--- config.mk ---
export PLATFORM = asap7
export DESIGN_NAME = mips_fetch_queue
export DESIGN_NICKNAME = d
export VERILOG_FILES = /design/src/rtl/mips_fetch_queue.sv
export SDC_FILE = /design/constraint.sdc
export NUM_CORES = 1
export LEC_CHECK = 0
export ABC_AREA = 1
export BUFFER_PORTS_ARGS = -buffer_cell BUFx2_ASAP7_75t_R
export CAP_MARGIN = 20
export CORE_MARGIN = 1.2
export CORE_UTILIZATION = 50
export CORNER = BC
export DETAILED_ROUTE_END_ITERATION = 8
export PLACE_DENSITY = 0.82
export SLEW_MARGIN = 20
export SYNTH_ARGS = -nofsm -noshare
export SYNTH_HDL_FRONTEND = slang
export SYNTH_SLANG_ARGS = --single-unit
--- constraint.sdc ---
# times in ps, capacitances in fF
create_clock -name clk -period 270 [get_ports clk]
set_input_delay 40.5 -clock clk [delete_from_list [all_inputs] [get_ports clk]]
set_output_delay 40.5 -clock clk [all_outputs]
set_load 0.5 [all_outputs]
--- src/rtl/mips_fetch_queue.sv ---
// Instruction-fetch stage: owns the fetch PC, issues 1-cycle-latency word reads and
// buffers returned words with their PCs in a FIFO presented over valid/ready.
module mips_fetch_queue #(
   parameter int unsigned DEPTH    = 4,
   parameter logic [31:0] RESET_PC = 32'd0
) (
   input  logic                       clk,
   input  logic                       rst,
   output logic                       imem_req,
   output logic [31:0]                imem_addr,
   input  logic [31:0]                imem_rdata,
   output logic                       inst_valid,
   output logic [31:0]                inst,
   output logic [31:0]                inst_pc,
   input  logic                       inst_ready,
   input  logic                       redirect_valid,
   input  logic [31:0]                redirect_pc,
   output logic [$clog2(DEPTH):0]     fifo_level
);

   localparam int unsigned AW = $clog2(DEPTH);
   localparam int unsigned LW = AW + 1;

   logic [31:0]   fetch_pc_q, fetch_pc_d;
   logic          inflight_q, inflight_d;
   logic [31:0]   inflight_pc_q, inflight_pc_d;
   logic [AW-1:0] rd_ptr_q, rd_ptr_d;
   logic [AW-1:0] wr_ptr_q, wr_ptr_d;
   logic [LW-1:0] level_q, level_d;
   logic [31:0]   mem_inst_q [DEPTH];
   logic [31:0]   mem_pc_q   [DEPTH];

   logic          pop, push;
   logic [LW-1:0] level_after_pop;
   logic [LW:0]   credits_used;

   assign inst_valid = (level_q != '0);
   assign inst       = mem_inst_q[rd_ptr_q];
   assign inst_pc    = mem_pc_q[rd_ptr_q];
   assign fifo_level = level_q;
   assign imem_addr  = {2'b00, fetch_pc_q[31:2]};

   always_comb begin
      pop             = inst_valid && inst_ready;
      // A redirect in the response cycle drops the in-flight word.
      push            = inflight_q && !redirect_valid;
      level_after_pop = level_q - LW'(pop);
      // Issue credit counts the slot freed by a same-cycle pop.
      credits_used    = {1'b0, level_after_pop} + (LW + 1)'(inflight_q);
      imem_req        = !rst && !redirect_valid && (credits_used < (LW + 1)'(DEPTH));
   end

   always_comb begin
      fetch_pc_d    = fetch_pc_q;
      inflight_d    = 1'b0;
      inflight_pc_d = inflight_pc_q;
      rd_ptr_d      = rd_ptr_q + AW'(pop);
      wr_ptr_d      = wr_ptr_q;
      level_d       = level_q;
      if (redirect_valid) begin
         fetch_pc_d = {redirect_pc[31:2], 2'b00};
         wr_ptr_d   = rd_ptr_d;
         level_d    = '0;
      end else begin
         inflight_d = imem_req;
         if (imem_req) begin
            inflight_pc_d = fetch_pc_q;
            fetch_pc_d    = fetch_pc_q + 32'd4;
         end
         wr_ptr_d = wr_ptr_q + AW'(push);
         level_d  = level_q + LW'(push) - LW'(pop);
      end
   end

   always_ff @(posedge clk) begin
      if (rst) begin
         fetch_pc_q    <= RESET_PC;
         inflight_q    <= 1'b0;
         inflight_pc_q <= '0;
         rd_ptr_q      <= '0;
         wr_ptr_q      <= '0;
         level_q       <= '0;
         for (int i = 0; i < int'(DEPTH); i++) begin
            mem_inst_q[i] <= '0;
            mem_pc_q[i]   <= '0;
         end
      end else begin
         fetch_pc_q    <= fetch_pc_d;
         inflight_q    <= inflight_d;
         inflight_pc_q <= inflight_pc_d;
         rd_ptr_q      <= rd_ptr_d;
         wr_ptr_q      <= wr_ptr_d;
         level_q       <= level_d;
         if (push) begin
            mem_inst_q[wr_ptr_q] <= imem_rdata;
            mem_pc_q[wr_ptr_q]   <= inflight_pc_q;
         end
      end
   end

endmodule
=== Word level (Yosys, flattened, before mapping) ===
Memories as Yosys holds them, arrays and structs flattened. A register that Yosys moved wholly into a read port is not among the register bits.
Index checks and enable logic that the tools add are counted.

* Memories: 2
* Logic and storage cells: 46
* Bits in registers: 72
* Output and inout bits: 101
* Memory bits (writable): 256

{| class="wikitable"
|+ Memories
! name !! depth !! width !! rd ports !! clocked after memory_dff !! wr ports !! RTL line !! source
|-
| mem_inst_q || 4 || 32 || 1 || 1 || 4 || 30 || <nowiki>logic [31:0] mem_inst_q [DEPTH];</nowiki>
|-
| mem_pc_q || 4 || 32 || 1 || 1 || 4 || 31 || <nowiki>logic [31:0] mem_pc_q [DEPTH];</nowiki>
|}

* Reductions and logical operators: 12
* Bitwise operators: 1
* $add $sub $neg: 7
* Multiplexer cells: 16
* Order comparisons: 1

{| class="wikitable"
|+ Operator list
! operator !! number
|-
| $mux W32 || 4
|-
| $reduce_or A32 Y1 || 2
|-
| $add A32 B3 Y32 const B || 1
|-
| $mux W2 || 5
|-
| $mux W1 || 7
|-
| $sub A3 B1 Y3 || 2
|-
| $add A2 B1 Y2 || 2
|-
| $add A3 B1 Y4 || 1
|-
| $logic_and A1 B1 Y1 || 4
|-
| $lt A4 B3 Y1 const B || 1
|-
| $add A3 B1 Y3 || 1
|-
| $reduce_bool A3 Y1 || 1
|-
| $logic_not A1 Y1 || 2
|-
| $reduce_and A2 Y1 || 1
|-
| $reduce_bool A2 Y1 || 1
|-
| $reduce_or A2 Y1 || 1
|-
| $not A1 Y1 || 1
|}

=== Logic depth before layout (Yosys ltp) ===
Gate-level depths: netlist of the first run.

* Word-level depth: 8
* Gate-level depth with buffers: 10
* Depth with buffers taken out: 10

=== Least setup slack after synthesis of the first run ===
OpenSTA, ideal clock, no wires.

* Path type: reg2reg
* From: reg level_q[0] (netlist: fifo_level[0])
* To: reg level_q[2] (netlist: fifo_level[2])
* Required time: 254.9 ps
* Slack: 30.5 ps
* Cell stages (with the launch flop): 11
* Data arrival time: 224.4 ps
* Period minus slack after synthesis: 239.5 ps
* Path through: DFFHQNx1 > NAND2x1 > OR2x2 > NAND2x2 > XOR2x2 > OR2x6 > FAx1 > XNOR2x2 > INVx1 > OA21x2 > OA21x2

* Longest elaborated chain between the ends: 3
* Elaborated cells on any way between the ends: 4
* Classes of those cells: add/sub: 2; reduce/logical: 2

{| class="wikitable"
|+ RTL lines
! item !! RTL line !! source
|-
| from (decl) || 29 || <nowiki>logic [LW-1:0] level_q, level_d;</nowiki>
|-
| from (signal assigned) || 93 || <nowiki>level_q <= level_d;</nowiki>
|-
| $reduce_bool A3 Y1 || 37 || <nowiki>assign inst_valid = (level_q != '0);</nowiki>
|-
| named net inst_valid || 12 || <nowiki>output logic inst_valid,</nowiki>
|-
| $logic_and A1 B1 Y1 || 44 || <nowiki>pop = inst_valid && inst_ready;</nowiki>
|-
| $sub A3 B1 Y3 || 71 || <nowiki>level_d = level_q + LW'(push) - LW'(pop);</nowiki>
|}

The timed path passes the listed nets, and every way through them passes these cells.
A chain may end at the register's enable or synchronous reset.

==> results.py, run 1 <==
metrics = {
    "clock_network": {
        "numCtsBuffers": 36,
        "clkSlewWorstSetupHoldPaths_ps": 13,
        "clock_path_buffers": 3,
        "clock-sinks": 316,
        "cts-root-buf": "BUFx4",
        "cts_tree": "done",
        "clock_latency_ps": 73,
        "htreeDepth": 2,
    },
    "outcome": {
        "failed_checks": "setup timing",
        "status": "finished, violations left",
    },
    "route": {
        "wl_um": 5040,
        "dr.pass1.iters": 4,
        "drtIter0Drc": 361,
        "via_count": 16100,
        "avgViaCountPerCell": 7.65,
        "ant_nets": 0,
        "drc_errors": 0,
        "wl_per_cell_um": 2.40,
    },
    "global_route": {
        "globalRouteOverflowTotal": 0,
        "grt_pass1_wl_um": 7730,
        "grt_pass1_vias": 14900,
        "m2_usage_pct": 25.1,
        "grtUsageTotal_pct": 11.0,
        "m3_usage_pct": 23.5,
        "busiest_layer": "M2",
        "grt_util_m4_pct": 3.02,
        "grt_max_degree": 64,
    },
    "sta": {
        "hold_viol_final": 0,
        "drv_slew": 0,
        "setup_slack_ps": -1.37,
        "fmax_mhz": 3680,
        "maxSlewHeadroom_pct": 66.3,
        "holdWs_ps": 3.49,
        "post-route-period-util_pct": 101,
        "tightest_slew_ps": 108,
        "skew_ps": 6.77,
        "rsz0062_at_grt": "true",
        "setup_viol": 6,
        "fin_crit_ps": 271,
    },
    "floorplanning": {
        "coreArea_um2": 424,
        "dieArea_um2": 535,
        "io_pins": 169,
        "num_rows": 76,
        "initial_core_util_pct": 50.6,
        "die_w_um": 23.1,
        "die_h_um": 23.1,
    },
    "job": {
        "drv_cap": 0,
    },
    "power": {
        "p_total_mw": 3.72,
        "pwr_density_cell_nw_per_um2": 15100,
        "max-vdd-ir-drop_uv": 6280,
        "p_leak_nw": 153,
    },
    "yosys": {
        "yosysTopAreaCellShare_pct": 42.9,
        "synthTopCellsByCount": "AO21x1 (345), DFFHQNx1 (316), INVx1 (268), NAND2x1 (126), BUFx2 (105)",
        "syn_inst": 1691,
        "synth-warning-count": 1,
        "async_reset_ff_share_pct": 0,
        "ys_top_cells_by_area": "DFFHQNx1 (43%), AO21x1 (14%), INVx1 (5.5%)",
        "synth_cell_types": 34,
        "syn_area_um2": 215,
        "synth_top_cell_by_area": "DFFHQNx1",
        "synth-main-ff-cell": "DFFHQNx1",
        "yosysMostFrequentCell": "AO21x1",
        "syn_avg_cell_area_um2": 0.127,
        "synth.yosys.seq_area_share_pct": 42.9,
        "synth_seq_cells": 316,
    },
    "placed_design": {
        "gp_congestion": 0.541,
        "hpwlAfterDp_um": 3040,
        "port_buffers": 162,
        "dp.cells": 1905,
    },
    "critical_path": {
        "reg2reg_depth": 10,
        "critPathRequiredTime_ps": 230,
        "critPathKind": "reg2out",
        "cp_data_arrival_time_ps": 231,
        "cp_max_fo": 16,
        "startpoint_type": "flip-flop",
        "cp-end-kind": "output pin",
    },
    "layout": {
        "instances_no_fill": 2103,
        "syn2layout_area_growth_pct": 14.3,
        "n_antenna_cell": 0,
        "drive_gt1_share_pct": 26.7,
        "nets": 2002,
    },
    "worst_hold_path": {
        "min_path_cells": 4,
        "hold_class": "in2reg",
    },
}
==> state kept, by name, summed over array words and instances (netlist names) <==
name / cells
mem_inst_q: 128
fetch_pc_q: 30
fifo_level: 3
inflight_pc_q: 30
inflight_q: 1
rd_ptr_q: 2
wr_ptr_q: 2
mem_pc_q: 120
==> layout make-up <==
cell class / instances / area (um2)
Timing Repair inverter: 1 / 0.190
Tap cell: 152 / 4.43
Clock inverter: 2 / 0.146
Fill cell: 2009 / 179
Timing Repair Buffer: 339 / 28.6
Inverter: 276 / 12.3
Sequential cell: 316 / 92.2
Clock buffer: 54 / 7.93
Multi-Input combinational cell: 959 / 99.7
Tie cell: 4 / 0.175
==> per-stage QoR <==
| stage | setup slack [ps] | util (%) | setup TNS (ps) | area (um2) |
|---|---|---|---|---|
| floorplan | 30.5 | - | 0 | 215 |
| global placement | 22.0 | 52.9 | 0 | 224 |
| detailed placement | 18.9 | 52.9 | 0 | 224 |
| CTS | -2.64 | 57.3 | -23.2 | 243 |
| global route | -10.3 | 57.9 | -451 | 246 |
| finish | -1.37 | 57.9 | -2.86 | 246 |
==> power breakdown <==
| group | leakage (nW) | switching (mW) | total (mW) | internal, mW |
|---|---|---|---|---|
| Combinational | 94.1 | 0.265 | 0.502 | 0.237 |
| Sequential | 52.0 | 0.0530 | 1.88 | 1.82 |
| Clock | 6.72 | 0.614 | 1.34 | 0.726 |
| Total | 153 | 0.932 | 3.72 | 2.79 |
==> repair_timing <==
item | 4_1_cts | 5_1_grt
cloned | 6 | 6
setup buffers | 4 | 2
pin swaps | 4 | 27
hold buffers | 114 | 10
hold endpoints to repair | 160 | 10
resized for setup | 40 | 40
endpoints found under the setup margin | 63 | 62
==> cell families after synthesis <==
kind of cell | count (synthesis) | synth area share (%)
compound gates | 645 | 32.3
buf+inv | 415 | 10.7
flops | 316 | 42.9
simple gates | 300 | 13.0
xor+xnor | 13 | 0.970
fa+ha+maj | 1 | 0.0950
other cells | 1 | 0.0204
==> routing by layer <==
layer,wire length [um],vias to the layer above
M6,0,0
M7,0,-
M3,2570,1199
M5,86,2
M1,-,6154
M4,638,120
M2,1750,8611
==> cells in the final DEF, fill, tap and decap left out, types with 8 or more instances in the layout <==
master,count
AO21x1,344
DFFHQNx1,314
BUFx2,268
INVx1,266
NAND2x1,126
AOI21x1,69
AND3x1,65
OAI22x1,64
AO32x1,62
AO22x2,60
NOR2x1,59
BUFx3,51
BUFx8,33
AND2x2,18
AOI22x1,17
BUFx6f,17
OAI21x1,16
XOR2x2,12
NAND3x1,10
BUFx4f,8
==> worst paths after layout <==
kind,startpoint,endpoint,slack (ps)
max reg2reg,fifo_level[1],fifo_level[2],31
min,imem_rdata[30],mem_inst_q[3][30],3
min reg2reg,mem_pc_q[0][17],mem_pc_q[0][17],34
max,rd_ptr_q[0],inst_pc[14],-1
==> critical path: stages, from the launching register on <==
cell and delay (ps):
DFFHQNx2 45, BUFx12f 19, BUFx10 25, AO21x1 18
AO21x1 17, NAND2x1 9, BUFx2 15
Power figures use the tool's default switching activity.
==> inputs of run 2 (changes only) <==
--- a/config.mk
+++ b/config.mk
@@ -5,7 +5,6 @@
 export SDC_FILE = /design/constraint.sdc
 export NUM_CORES = 1
 export LEC_CHECK = 0
-export ABC_AREA = 1
 export BUFFER_PORTS_ARGS = -buffer_cell BUFx2_ASAP7_75t_R
 export CAP_MARGIN = 20
 export CORE_MARGIN = 1.2
==> results.py, run 2 <==
metrics = {
    "outcome": {
        "status": "finished, violations left",
        "failed_checks": "setup timing",
    },
    "layout": {
        "top_regs": "mem_inst_q x128, mem_pc_q x120",
        "fillers": 1967,
        "syn2layout_area_growth_pct": 15.7,
        "n_antenna_cell": 0,
        "instances_no_fill": 2112,
        "largest_reg_flops": 128,
        "design_area_um2": 251,
        "final_cell_mix": "DFFHQNx1 (312), BUFx2 (266), INVx1 (206), AO21x1 (197), OAI21x1 (129)",
        "final_common_cell": "DFFHQNx1",
        "regMostFlops": "mem_inst_q",
        "nets": 2008,
        "drive_gt1_share_pct": 34.3,
    },
    "floorplanning": {
        "die_h_um": 23.2,
        "num_rows": 76,
        "die_w_um": 23.2,
        "dieArea_um2": 539,
        "initial_core_util_pct": 51.0,
        "coreArea_um2": 426,
        "io_pins": 169,
    },
    "critical_path": {
        "critPathKind": "reg2out",
        "reg2reg_slack_ps": 33,
        "cp-end-kind": "output pin",
        "cp_max_fo": 27,
        "cp_data_arrival_time_ps": 249,
        "startpoint_type": "flip-flop",
        "critPathRequiredTime_ps": 230,
    },
    "route": {
        "wl_per_cell_um": 2.41,
        "ant_nets": 0,
        "wl_um": 5080,
        "drtIter0Drc": 420,
        "via_count": 16600,
        "dr.pass1.iters": 6,
        "avgViaCountPerCell": 7.86,
        "drc_errors": 0,
    },
    "placed_design": {
        "hpwlAfterDp_um": 3100,
        "dpl_cell_area_um2": 226,
        "dp.cells": 1887,
        "port_buffers": 162,
        "gp_congestion": 0.558,
    },
    "global_route": {
        "grt_pass1_wl_um": 7890,
        "grt_pass1_vias": 15200,
        "busiest_layer": "M2",
        "m3_usage_pct": 22.9,
        "grtUsageTotal_pct": 11.2,
        "grt_max_degree": 65,
        "m2_usage_pct": 26.3,
        "globalRouteOverflowTotal": 0,
        "grt_util_m4_pct": 2.86,
    },
    "sta": {
        "fmax_mhz": 3450,
        "maxSlewHeadroom_pct": 48.9,
        "setup_slack_ps": -19.8,
        "post-route-period-util_pct": 107,
        "fin_crit_ps": 290,
        "setup_viol": 62,
        "drv_slew": 0,
        "skew_ps": 5.22,
        "rsz0062_at_grt": "true",
        "tightest_slew_ps": 163,
        "hold_viol_final": 0,
    },
    "yosys": {
        "synthTopCellsByCount": "DFFHQNx1 (316), INVx1 (207), AO21x1 (197), BUFx2 (167), OAI21x1 (129)",
        "syn_avg_cell_area_um2": 0.127,
        "synth-main-ff-cell": "DFFHQNx1",
        "synth.yosys.seq_area_share_pct": 42.5,
        "synth_seq_cells": 316,
        "yosysTopAreaCellShare_pct": 42.5,
        "syn_inst": 1701,
        "synth_cell_types": 38,
        "ys_top_cells_by_area": "DFFHQNx1 (42%), AO21x1 (7.9%), OAI21x1 (6.9%)",
        "synth-warning-count": 1,
        "async_reset_ff_share_pct": 0,
        "syn_area_um2": 217,
        "yosysMostFrequentCell": "DFFHQNx1",
        "synth_top_cell_by_area": "DFFHQNx1",
    },
    "power": {
        "pwr_density_cell_nw_per_um2": 15000,
        "max-vdd-ir-drop_uv": 5800,
        "p_leak_nw": 172,
        "p_total_mw": 3.76,
    },
    "clock_network": {
        "htreeDepth": 2,
        "clock-sinks": 316,
        "clock_latency_ps": 73,
        "cts-root-buf": "BUFx4",
        "clkSlewWorstSetupHoldPaths_ps": 13,
        "numCtsBuffers": 38,
        "clock_path_buffers": 3,
        "cts_tree": "done",
    },
    "job": {
        "drv_cap": 0,
    },
    "worst_hold_path": {
        "hold_class": "in2reg",
    },
}
-- run 2: changes by cell type in the layout (fill, tap and decap cells not counted), moves of 60 or more --
cell	delta
AO21x1	-147
AO22x2	-60
AOI21x1	-64
INVx1	-60
OA211x2	+94
OA21x2	+75
OAI21x1	+113
OR3x1	+106
-- run 2: layout make-up --
class | instances | area (um2) | share of cell area, %
timing repair buffer | 374 | 33.3 | 13.3
clock inverter | 3 | 0.321 | 0.128
multi-input combinational | 996 | 102 | 40.8
clock buffer | 58 | 8.79 | 3.50
tap | 152 | 4.43 | 1.77
sequential | 316 | 92.2 | 36.7
tie | 4 | 0.175 | 0.0697
timing repair inverter | 1 | 0.0875 | 0.0349
inverter | 208 | 9.19 | 3.66
-- run 2: per-layer routing --
| layer | wire length [um] | share of wire (%) |
|---|---|---|
| M7 | 0 | 0 |
| M3 | 2460 | 48 |
| M6 | 0 | 0 |
| M4 | 668 | 13 |
| M5 | 132 | 2.6 |
| M2 | 1820 | 36 |
-- run 2: what timing repair did --
action                                 in CTS  in global routing
hold buffers                              112                 23
pin swaps                                   1                  2
resized for setup                          81                 17
endpoints found under the hold margin     162                 23
setup buffers                              12                  2
gates cloned                               16                  0
setup endpoints to repair                  63                 63
-- run 2: per-stage QoR --
stage                     TNS, ps  utilization [%]  hold WS, ps  worst slack, ps
final                        -708             59.0         3.09            -19.8
after global routing        -1297             59.0       -0.139            -27.7
after CTS                    -723             58.4       0.0449            -15.5
after detailed placement        0             53.0         34.9             37.1
after global placement          0             53.0         34.7             38.3
after floorplan                 0                -         34.0             59.6
-- run 2: path summary, 6_finish.rpt --
kind	startpoint	endpoint	depth (start not counted)
min reg2reg	mem_pc_q[3][28]	mem_pc_q[3][28]	1
max reg2reg	fifo_level[1]	fetch_pc_q[20]	7
min	imem_rdata[4]	mem_inst_q[3][4]	4
max	rd_ptr_q[1]	inst_pc[9]	6
-- run 2: cells by family after synthesis --
| logic type | Yosys count | share of synthesized area [%] |
|---|---|---|
| fa+ha+maj | 1 | 0.0941 |
| compound gates | 613 | 30.7 |
| other cells | 1 | 0.0202 |
| simple gates | 369 | 15.2 |
| flops | 316 | 42.5 |
| xor+xnor | 13 | 0.968 |
| buf+inv | 388 | 10.6 |
-- run 2: worst max-delay path, stage by stage, from the launching register on --
cell and delay [ps]:
DFFHQNx3 55, BUFx6f 20, BUFx10 22, NAND2x1 16
OA211x2 22, AO21x1 12, BUFx2 14
-- run 2: power by group --
part	internal (mW)	switching, mW
sequential	1.83	0.0551
combinational	0.201	0.205
clock	0.817	0.645
total	2.85	0.905
==> inputs of run 3 (changes only) <==
--- a/config.mk
+++ b/config.mk
@@ -12,6 +12,7 @@
 export CORNER = BC
 export DETAILED_ROUTE_END_ITERATION = 8
 export PLACE_DENSITY = 0.82
+export RECOVER_POWER = 25
 export SLEW_MARGIN = 20
 export SYNTH_ARGS = -nofsm -noshare
 export SYNTH_HDL_FRONTEND = slang
==> results.py, run 3 (synthesis results as in run 2) <==
metrics = {
    "sta": {
        "drv_slew": 0,
        "fin_crit_ps": 290,
        "hold_viol_final": 0,
        "skew_ps": 5.22,
        "post-route-period-util_pct": 107,
        "rsz0062_at_grt": "true",
        "fmax_mhz": 3450,
        "setup_tns_ps": -708,
        "maxSlewHeadroom_pct": 48.9,
        "tightest_slew_ps": 163,
        "setup_slack_ps": -19.8,
        "setup_viol": 62,
    },
    "job": {
        "drv_cap": 0,
    },
    "critical_path": {
        "cp_data_arrival_time_ps": 249,
        "cp_slowest_cell": "DFFHQNx3",
        "critPathRequiredTime_ps": 230,
        "cp-end-kind": "output pin",
        "startpoint_type": "flip-flop",
        "reg2reg_from": "fifo_level[1]",
        "cp_max_fo": 27,
        "crit-reg2reg-capture": "fetch_pc_q[20]",
        "reg2reg_slack_ps": 33,
        "critPathKind": "reg2out",
        "cp-endpoint": "inst_pc[9]",
        "startpoint": "rd_ptr_q[1]",
        "slowest_delay_ps": 55,
        "reg2reg_depth": 7,
        "path_cells": "BUFx6f, BUFx10, NAND2x1, OA211x2, AO21x1, BUFx2",
    },
    "clock_network": {
        "clock_path_buffers": 3,
        "htreeDepth": 2,
        "cts-root-buf": "BUFx4",
        "cts_tree": "done",
        "clkSlewWorstSetupHoldPaths_ps": 13,
        "clock_latency_ps": 73,
        "numCtsBuffers": 38,
        "clock-sinks": 316,
    },
    "layout": {
        "n_antenna_cell": 0,
        "syn2layout_area_growth_pct": 15.7,
        "regMostFlops": "mem_inst_q",
        "final_util_pct": 59.0,
        "top_regs": "mem_inst_q x128, mem_pc_q x120",
        "largest_reg_flops": 128,
        "nets": 2008,
        "final_cell_mix": "DFFHQNx1 (312), BUFx2 (267), INVx1 (206), AO21x1 (197), OAI21x1 (129)",
        "design_area_um2": 251,
        "fillers": 1967,
        "drive_gt1_share_pct": 34.3,
        "final_common_cell": "DFFHQNx1",
    },
    "global_route": {
        "grt_pass1_wl_um": 7890,
        "globalRouteOverflowTotal": 0,
        "grt_max_degree": 65,
        "grtUsageTotal_pct": 11.2,
        "grt_pass1_vias": 15200,
    },
    "route": {
        "ant_nets": 0,
        "dr.pass1.iters": 6,
        "drtIter0Drc": 420,
        "avgViaCountPerCell": 7.86,
        "wl_per_cell_um": 2.41,
        "wl_um": 5080,
        "drc_errors": 0,
        "via_count": 16600,
    },
    "placed_design": {
        "gp_congestion": 0.558,
        "port_buffers": 162,
        "dpl_worst_slack_ps": 37.1,
        "dpl_cell_area_um2": 226,
        "hpwlAfterDp_um": 3100,
    },
    "floorplanning": {
        "die_h_um": 23.2,
        "io_pins": 169,
        "num_rows": 76,
        "dieArea_um2": 539,
        "die_w_um": 23.2,
        "initial_core_util_pct": 51.0,
        "coreArea_um2": 426,
    },
    "power": {
        "p_total_mw": 3.76,
        "pwr_density_cell_nw_per_um2": 15000,
        "p_leak_nw": 172,
        "max-vdd-ir-drop_uv": 5800,
    },
    "outcome": {
        "status": "finished, violations left",
        "failed_checks": "setup timing",
    },
    "worst_hold_path": {
        "hold_class": "in2reg",
    },
}
## run 3: cell types whose count changed in the layout (fill, tap and decap cells not counted)
cell,previous run,this run
BUFx3,72,71
BUFx2,266,267
## run 3: critical path, delay by kind of cell (launching register included)
kind,cells,cell delay (ps)
compound gates,2,34
simple gates,1,16
flops,1,55
buf+inv,3,56
## run 3: report_power, final
part	switching, mW	internal [mW]
sequential	0.0551	1.83
clock	0.645	0.817
combinational	0.205	0.200
## run 3: how the worst min path moves through the flow
stage / from / endpoint / slack [ps] / depth (start not counted)
detailed placement: mem_pc_q[3][28] / mem_pc_q[3][28] / 35 / 1
CTS: imem_rdata[12] / mem_inst_q[3][12] / 0.04 / 4
global route: imem_rdata[2] / mem_inst_q[3][2] / -0.1 / 4
finish: imem_rdata[4] / mem_inst_q[3][4] / 3 / 4
global placement: mem_pc_q[3][21] / mem_pc_q[3][21] / 35 / 1
floorplan: mem_pc_q[3][2] / mem_pc_q[3][2] / 34 / 1
## run 3: through the flow
step,cells,hold slack (ps)
final,2112,3.09
after detailed placement,1887,34.9
after floorplan,1704,34.0
after global placement,1887,34.7
after global routing,2112,-0.139
after CTS,2087,0.0449
## run 3: timing repair
item / in CTS / in global routing
gates resized for setup: 81 / 17
pin swaps: 1 / 2
endpoints found under the setup margin: 63 / 63
gates cloned: 16 / 0
setup buffers: 12 / 2
hold endpoints to repair: 162 / 23
hold buffers: 112 / 23
## run 3: cell type report
cell class	instances	area, um2	share of cell area [%]
Clock buffer	58	8.79	3.50
Clock inverter	3	0.321	0.128
Sequential cell	316	92.2	36.8
Timing Repair Buffer	374	33.2	13.2
Tie cell	4	0.175	0.0697
Multi-Input combinational cell	996	102	40.8
Inverter	208	9.19	3.66
Tap cell	152	4.43	1.77
Timing Repair inverter	1	0.0875	0.0349
## run 3: routing by layer
layer  vias to the layer above  wire (um)  global-route usage [%]
M6                           0          0                       0
M4                         147        668                    2.86
M5                           0        132                    2.19
M3                        1261       2460                    22.9
M7                           -          0                       0
M1                        6257          -                       -
M2                        8939       1820                    26.3
